`src/rtl/syn_fifo_v3_if.sv`:
```
// rtl/syn_fifo_v3_if.sv - write/read handshake and status bundle for syn_fifo_v3
interface syn_fifo_v3_if #(
  parameter int DATA_WIDTH = 16,
  parameter int FIFO_DEPTH = 16
);
  localparam int ADDR_WIDTH = $clog2(FIFO_DEPTH);

  logic                  wr_en;
  logic [DATA_WIDTH-1:0] wr_data;
  logic                  rd_en;
  logic [DATA_WIDTH-1:0] rd_data;
  logic                  rd_valid;
  logic                  full;
  logic                  empty;
  logic                  almost_full;
  logic                  almost_empty;
  logic [ADDR_WIDTH:0]   level;
  logic                  overflow;
  logic                  underflow;

  // Producer/consumer side
  modport master (
    output wr_en, wr_data, rd_en,
    input  rd_data, rd_valid, full, empty, almost_full, almost_empty,
           level, overflow, underflow
  );

  // FIFO side
  modport slave (
    input  wr_en, wr_data, rd_en,
    output rd_data, rd_valid, full, empty, almost_full, almost_empty,
           level, overflow, underflow
  );
endinterface

```
`src/rtl/syn_fifo_v3.sv`:
```
// rtl/syn_fifo_v3.sv - single-clock FIFO with standard/FWFT read, level and error pulses
module syn_fifo_v3 #(
  parameter int DATA_WIDTH = 16,
  parameter int FIFO_DEPTH = 16,
  parameter int FWFT       = 0,
  parameter int AF_LEVEL   = FIFO_DEPTH - 2,
  parameter int AE_LEVEL   = 2
) (
  input logic         clk,
  input logic         rst,
  syn_fifo_v3_if.slave fifo
);
  localparam int ADDR_WIDTH = $clog2(FIFO_DEPTH);
  localparam int PW         = ADDR_WIDTH + 1;

  localparam logic [ADDR_WIDTH:0] LVL_ONE  = PW'(1);
  localparam logic [ADDR_WIDTH:0] LVL_FULL = PW'(FIFO_DEPTH);
  localparam logic [ADDR_WIDTH:0] AF_TH    = PW'(AF_LEVEL);
  localparam logic [ADDR_WIDTH:0] AE_TH    = PW'(AE_LEVEL);

  logic [DATA_WIDTH-1:0] mem [FIFO_DEPTH];
  logic [ADDR_WIDTH:0]   wr_ptr;
  logic [ADDR_WIDTH:0]   rd_ptr;
  logic [ADDR_WIDTH:0]   level_q;
  logic [ADDR_WIDTH:0]   level_nxt;
  logic                  full_q;
  logic                  empty_q;
  logic                  af_q;
  logic                  ae_q;
  logic                  ovf_q;
  logic                  unf_q;
  logic                  wr_acc;
  logic                  rd_acc;

  // Acceptance uses the registered flags, so a full FIFO still frees a slot
  // this cycle but cannot take the simultaneous write.
  assign wr_acc = fifo.wr_en && !full_q;
  assign rd_acc = fifo.rd_en && !empty_q;

  // Next-state occupancy; every status flag is registered from this value
  always_comb begin
    level_nxt = level_q;
    if (wr_acc && !rd_acc) begin
      level_nxt = level_q + LVL_ONE;
    end else if (!wr_acc && rd_acc) begin
      level_nxt = level_q - LVL_ONE;
    end
  end

  // Pointers, occupancy, flags and error pulses
  always_ff @(posedge clk) begin
    if (rst) begin
      wr_ptr  <= '0;
      rd_ptr  <= '0;
      level_q <= '0;
      full_q  <= 1'b0;
      empty_q <= 1'b1;
      af_q    <= 1'b0;
      ae_q    <= 1'b1;
      ovf_q   <= 1'b0;
      unf_q   <= 1'b0;
    end else begin
      if (wr_acc) begin
        wr_ptr <= wr_ptr + LVL_ONE;
      end
      if (rd_acc) begin
        rd_ptr <= rd_ptr + LVL_ONE;
      end
      level_q <= level_nxt;
      full_q  <= (level_nxt == LVL_FULL);
      empty_q <= (level_nxt == '0);
      af_q    <= (level_nxt >= AF_TH);
      ae_q    <= (level_nxt <= AE_TH);
      ovf_q   <= fifo.wr_en && full_q;
      unf_q   <= fifo.rd_en && empty_q;
    end
  end

  // Storage array; not reset, and writes are blocked in the reset cycle
  always_ff @(posedge clk) begin
    if (!rst && wr_acc) begin
      mem[wr_ptr[ADDR_WIDTH-1:0]] <= fifo.wr_data;
    end
  end

  if (FWFT != 0) begin : g_fwft
    assign fifo.rd_data  = mem[rd_ptr[ADDR_WIDTH-1:0]];
    assign fifo.rd_valid = !empty_q;
  end else begin : g_std
    logic [DATA_WIDTH-1:0] rd_data_q;
    logic                  rd_valid_q;

    // Registered read port: data loads on accept, valid is a one-cycle pulse
    always_ff @(posedge clk) begin
      if (rst) begin
        rd_data_q  <= '0;
        rd_valid_q <= 1'b0;
      end else begin
        rd_valid_q <= rd_acc;
        if (rd_acc) begin
          rd_data_q <= mem[rd_ptr[ADDR_WIDTH-1:0]];
        end
      end
    end

    assign fifo.rd_data  = rd_data_q;
    assign fifo.rd_valid = rd_valid_q;
  end

  assign fifo.full         = full_q;
  assign fifo.empty        = empty_q;
  assign fifo.almost_full  = af_q;
  assign fifo.almost_empty = ae_q;
  assign fifo.level        = level_q;
  assign fifo.overflow     = ovf_q;
  assign fifo.underflow    = unf_q;
endmodule

```
`src/flat_wrapper.sv`:
```
// flat-port wrapper written by rule: the top's interface ports become plain ports
module syn_fifo_v3_flat 
#(
  parameter int DATA_WIDTH = 16,
  parameter int FIFO_DEPTH = 16,
  parameter int FWFT       = 0,
  parameter int AF_LEVEL   = FIFO_DEPTH - 2,
  parameter int AE_LEVEL   = 2
)
  (clk, rst, fifo_wr_en, fifo_wr_data, fifo_rd_en, fifo_rd_data, fifo_rd_valid, fifo_full, fifo_empty, fifo_almost_full, fifo_almost_empty, fifo_level, fifo_overflow, fifo_underflow);
  syn_fifo_v3_if #(.DATA_WIDTH(DATA_WIDTH), .FIFO_DEPTH(FIFO_DEPTH)) fifo_i ();
  input logic clk;
  input logic rst;
  input wire logic [$bits(fifo_i.wr_en)-1:0] fifo_wr_en;
  input wire logic [$bits(fifo_i.wr_data)-1:0] fifo_wr_data;
  input wire logic [$bits(fifo_i.rd_en)-1:0] fifo_rd_en;
  output wire logic [$bits(fifo_i.rd_data)-1:0] fifo_rd_data;
  output wire logic [$bits(fifo_i.rd_valid)-1:0] fifo_rd_valid;
  output wire logic [$bits(fifo_i.full)-1:0] fifo_full;
  output wire logic [$bits(fifo_i.empty)-1:0] fifo_empty;
  output wire logic [$bits(fifo_i.almost_full)-1:0] fifo_almost_full;
  output wire logic [$bits(fifo_i.almost_empty)-1:0] fifo_almost_empty;
  output wire logic [$bits(fifo_i.level)-1:0] fifo_level;
  output wire logic [$bits(fifo_i.overflow)-1:0] fifo_overflow;
  output wire logic [$bits(fifo_i.underflow)-1:0] fifo_underflow;
  assign fifo_i.wr_en = fifo_wr_en;
  assign fifo_i.wr_data = fifo_wr_data;
  assign fifo_i.rd_en = fifo_rd_en;
  assign fifo_rd_data = fifo_i.rd_data;
  assign fifo_rd_valid = fifo_i.rd_valid;
  assign fifo_full = fifo_i.full;
  assign fifo_empty = fifo_i.empty;
  assign fifo_almost_full = fifo_i.almost_full;
  assign fifo_almost_empty = fifo_i.almost_empty;
  assign fifo_level = fifo_i.level;
  assign fifo_overflow = fifo_i.overflow;
  assign fifo_underflow = fifo_i.underflow;
  syn_fifo_v3 #(.DATA_WIDTH(DATA_WIDTH), .FIFO_DEPTH(FIFO_DEPTH), .FWFT(FWFT), .AF_LEVEL(AF_LEVEL), .AE_LEVEL(AE_LEVEL)) u_core (.clk(clk), .rst(rst), .fifo(fifo_i));
endmodule
```
`config.mk`:
```
export PLATFORM = ihp-sg13g2
export DESIGN_NAME = syn_fifo_v3_flat
export DESIGN_NICKNAME = d
export VERILOG_FILES = /design/src/rtl/syn_fifo_v3_if.sv /design/src/rtl/syn_fifo_v3.sv /design/src/flat_wrapper.sv
export SDC_FILE = /design/constraint.sdc
export NUM_CORES = 1
export LEC_CHECK = 0
export BUFFER_PORTS_ARGS = -buffer_cell sg13g2_buf_4
export CORE_MARGIN = 20
export CORE_UTILIZATION = 30
export DETAILED_ROUTE_END_ITERATION = 16
export GPL_ROUTABILITY_DRIVEN = 0
export PLACE_DENSITY_LB_ADDON = 0.05
export SYNTH_ARGS = -nofsm -noshare
export SYNTH_HDL_FRONTEND = slang
export SYNTH_SLANG_ARGS = --single-unit
```
`constraint.sdc`:
```
create_clock -name clk -period 2.2 [get_ports clk]
set_input_delay 0.22 -clock clk [delete_from_list [all_inputs] [get_ports clk]]
set_output_delay 0.22 -clock clk [all_outputs]
set_load 0.05 [all_outputs]
```
==> impl.org <==
** Run status
- The run finished with clean final reports.

** Logic synthesis
- Synthesis produced 993 cells.
- The share of the Yosys chip area taken by registers is 0.574.
- Count of unique library cells instantiated by Yosys :: 34
- Share of synthesized cell area in and, or, nand and nor gates :: 0.0673
- Parity-gate share of the synthesized area counting xor and xnor cells :: 0.00699
- By area, the combinational part of the netlist is dominated by multiplexers.
- Synthesized-area fraction occupied by ao, oa, aoi and oai cells :: 0.0255
- Area leader, netlist :: sg13g2_dfrbpq_1
- Synthesized area per cell :: 25.1 um^2
- Number of storage elements in the synthesis netlist :: a little under 300
- The share of synthesized area in the top cell type comes to 0.574.
- After synthesis the cells add up to 0.0249 mm^2.
- For this run, the number of Yosys warnings is 1.
- After synthesis, the share of cell area in mux cells is 0.275.
- By area the synthesized netlist is led by sg13g2_dfrbpq_1, sg13g2_mux2_1, sg13g2_mux4_1, sg13g2_buf_1, sg13g2_buf_8.

** Timing
- The total count of max-transition violations in the final report came to 0.
- Max-fanout violation count :: 0
- Period utilization :: 0.727
- The tightest hold path in the finished design has a slack of just over 0.1 ns.
- Clock period minus worst slack :: ~1.6 ns
- Setup repair after global routing missed its margin :: false
- Worst-case headroom to the max-slew limit :: 0.826
- For the pin with the worst max-slew slack, the measured transition is roughly 0.44 ns.
- Clock skew on the completed layout was measured at between 0.007 and 0.008 ns.
- Setup violations remaining at the end of the flow were counted as 0.
- The total count of hold-check failures in the final report came to 0.
- Post-Route Setup TNS :: 0 ns
- Highest attainable clock frequency :: 626 MHz

** Cells and area
- Synth-to-layout area growth :: 19.2%
- In the final design database the tool counted 1414 nets.
- Of the cells placed in the final design, the portion with a size suffix greater than 1 is 0.0888.
- Number of antenna diodes :: 0

** Clock network
- Root buf cell :: sg13g2_buf_16
- Post-CTS setup buffers :: 0
- In this run, post-CTS repair resized a total of 0 instances.
- Clock Tree Buf Depth :: 3
- Cts-stage hold buffer count :: 0
- After clock tree synthesis, the clock-pin slew on the worst setup and hold paths is about 0.020 ns.
- Clock latency at the later pin of the worst-skew pair :: 0.27 ns
- TritonCTS built the clock tree.
- The number of clock buffers added by TritonCTS is 46.
- H-Tree Depth :: 3
- Number of sinks driven by the clock tree :: 292

** Detailed routing
- Residual DRC count :: 0
- The detailed router finished its first iteration with 234 violations.
- Final routed wire length divided by cell count :: between 30 and 40 um
- Vias per cell :: 5.76
- Via count :: 8034
- The detail route stage leaves a number of antenna-violating nets equal to 0.
- The routed design has 50100 um of wire.
- The pre-antenna-repair detailed-routing pass consisted of 4 iterations.

** Worst setup path
- Traced cell by cell, the critical path runs through nor2b_2 -> nand4_1 -> nor2_1 -> buf_1 -> mux2_1.
- The slowest stage of the critical path is the sg13g2_buf_1 cell.
- Start-to-end type of the worst setup path :: register to register
- The worst setup path is launched from a register.
- The largest single stage delay on the critical path is 0.36 ns.
- Data on the critical path arrives at its endpoint at 1.75 ns.
- The worst setup path is captured at a register.
- The number of buffers and inverters on the critical path is 1.
- Grouping stages by cell kind, the critical path spends the most delay in simple AND/OR/NAND/NOR gates.
- Data on the critical path is required at its endpoint by 2.35 ns.
- In this run the worst path has a maximum fanout of 8.

** Global route
- Entering global routing, the biggest net connects 9 pins.
- For this run, the total global-route usage over all layers was measured as 0.0610.
- First-pass GRT wire length :: between 70000 and 80000 um
- Metal3 usage :: 0.108
- Global routing finished with a remaining overflow of 0.
- Via count of the first global-routing pass :: 8846
- For this run, global-route usage on Metal2 was measured as 0.139.
- The initial antenna violation count is 0.
- Metal2 is the most crowded layer.
- For this run, global-route usage on Metal4 was measured as 0.

** Floorplan
- The die covers ~0.11 mm^2.
- The die is 328 um tall.
- The floorplan step defined a core boundary enclosing 0.0816 mm^2.
- After floorplanning, the core was divided into 75 placement rows.
- between 40 and 50 I/O pins were placed.
- Overall die width :: ~330 um
- The initial utilization of the core area, before any placement, comes to 0.305.
- Well-tap cell count :: 0

** Power and ir drop
- IR analysis of the VDD net gives a maximum drop of 7100 uV.
- Overall power of the completed layout :: 14700 uW
- For this design the static power due to leakage is 3.43 uW.
- Power per Cell Area :: between 400 and 500 mW/mm^2

** Min path
- Hold Crit Class :: primary input to register

** Run
- The tool flagged a number of max-cap violations equal to 0.

** Placed design
- The wire-length estimate of the detail-placed layout is 36400 um.
- PortBufs :: 47
[worst reg2reg max path, stage by stage (launching register included)]
cell and delay (ns):
sg13g2_dfrbpq_1 0.20, sg13g2_nor2b_2 0.16, sg13g2_nand4_1 0.31, sg13g2_nor2_1 0.21
sg13g2_buf_1 0.36, sg13g2_mux2_1 0.25
[placed cells by master, fill, tap and decap left out, drive strengths merged]
cell	count
or2	16
tiehi	292
nor3	7
nand3	20
and2	3
nand2	30
xor2	7
mux2	286
buf	221
and3	9
nand3b	3
nand2b	29
nand4	16
a21oi	12
inv	5
a21o	2
nor2b	14
nor2	25
dfrbpq	292
a221oi	8
o21ai	33
nor4	6
xnor2	5
a22oi	8
mux4	44
or4	1
or3	2
[final cells by class]
type | count | area, um^2
clock buffers | 49 | 2220
clock inverters | 1 | 10.9
fillers | 4976 | 51900
inverters | 4 | 21.8
multi-input cells | 586 | 9360
flip-flops and latches | 292 | 14300
tie cells | 292 | 2120
repair buffers | 172 | 1680
[stage by stage]
step | utilization | setup WS (ns) | instance area, um^2 | cells
2_1_floorplan | - | 0.898 | 27000 | 1284
3_3_place_gp | 0.337 | 0.374 | 27500 | 1346
3_5_place_dp | 0.337 | 0.407 | 27500 | 1346
4_1_cts | 0.364 | 0.512 | 29700 | 1396
5_1_grt | 0.364 | 0.375 | 29700 | 1396
6_report | 0.364 | 0.601 | 29700 | 1396
[cell families (layout without fill, tap and decap cells)]
family,count (synthesis),count (layout)
DFF,292,292
xor gates and xnor gates,12,12
and+or+nand+nor,181,181
buffers and inverters,114,226
muxes,330,330
other,1,292
AOI/OAI and AO/OA,63,63
[sequential cells by signal, summed over array words and instances, names as in the netlist, 4 cells and up]
| register | cells |
|---|---|
| u_core.wr_ptr | 4 |
| u_core.fifo.rd_data | 16 |
| u_core.fifo.level | 5 |
| u_core.rd_ptr | 4 |
| u_core.mem | 256 |
[power by group]
group          internal (uW)  total [uW]  switching, uW
combinational            873        1590            714
sequential              7950        8160            209
clock                   3240        4940           1690
total                  12100       14700           2610
[synth_stat cells]
cell type,n
sg13g2_xor2_1,7
sg13g2_inv_1,4
sg13g2_nor2_2,2
sg13g2_nand3_1,20
sg13g2_tiehi,1
sg13g2_nand3b_1,3
sg13g2_or3_1,2
sg13g2_buf_8,15
sg13g2_nand2b_1,29
sg13g2_or4_1,1
sg13g2_nor2b_2,1
sg13g2_nand2_1,30
sg13g2_nor3_2,1
sg13g2_a21oi_1,12
sg13g2_o21ai_1,33
sg13g2_xnor2_1,5
sg13g2_buf_2,21
sg13g2_a221oi_1,8
sg13g2_mux2_1,286
sg13g2_mux4_1,44
sg13g2_nor3_1,6
sg13g2_nand4_1,16
sg13g2_nor2b_1,13
sg13g2_a21o_1,2
sg13g2_buf_1,53
sg13g2_and3_1,9
sg13g2_nor4_2,2
sg13g2_dfrbpq_1,292
sg13g2_nor4_1,4
sg13g2_nor2_1,23
sg13g2_buf_4,21
sg13g2_a22oi_1,8
sg13g2_or2_1,16
sg13g2_and2_1,3
[layer usage]
layer,vias to the layer above,share of wire,routed length [um]
Metal2,3665,0.52,25900
Metal4,0,0.0020,101
Metal5,-,0,0
Metal3,18,0.48,24100
Metal1,4351,-,-
[worst paths after layout]
check,from,end,slack [ns],depth (start not counted)
min reg2reg,u_core.fifo.rd_data[9]$_SDFFE_PP0P_,u_core.fifo.rd_data[9]$_SDFFE_PP0P_,0.31,2
min,rst,u_core.fifo.level[0]$_SDFF_PP0_,0.10,2
max reg2reg,u_core.fifo.full$_SDFF_PP0_,u_core.mem[14][13]$_DFFE_PP_,0.60,5
max,u_core.fifo.full$_SDFF_PP0_,u_core.mem[14][13]$_DFFE_PP_,0.60,5
Note: power is estimated with default switching activity, not from simulation.
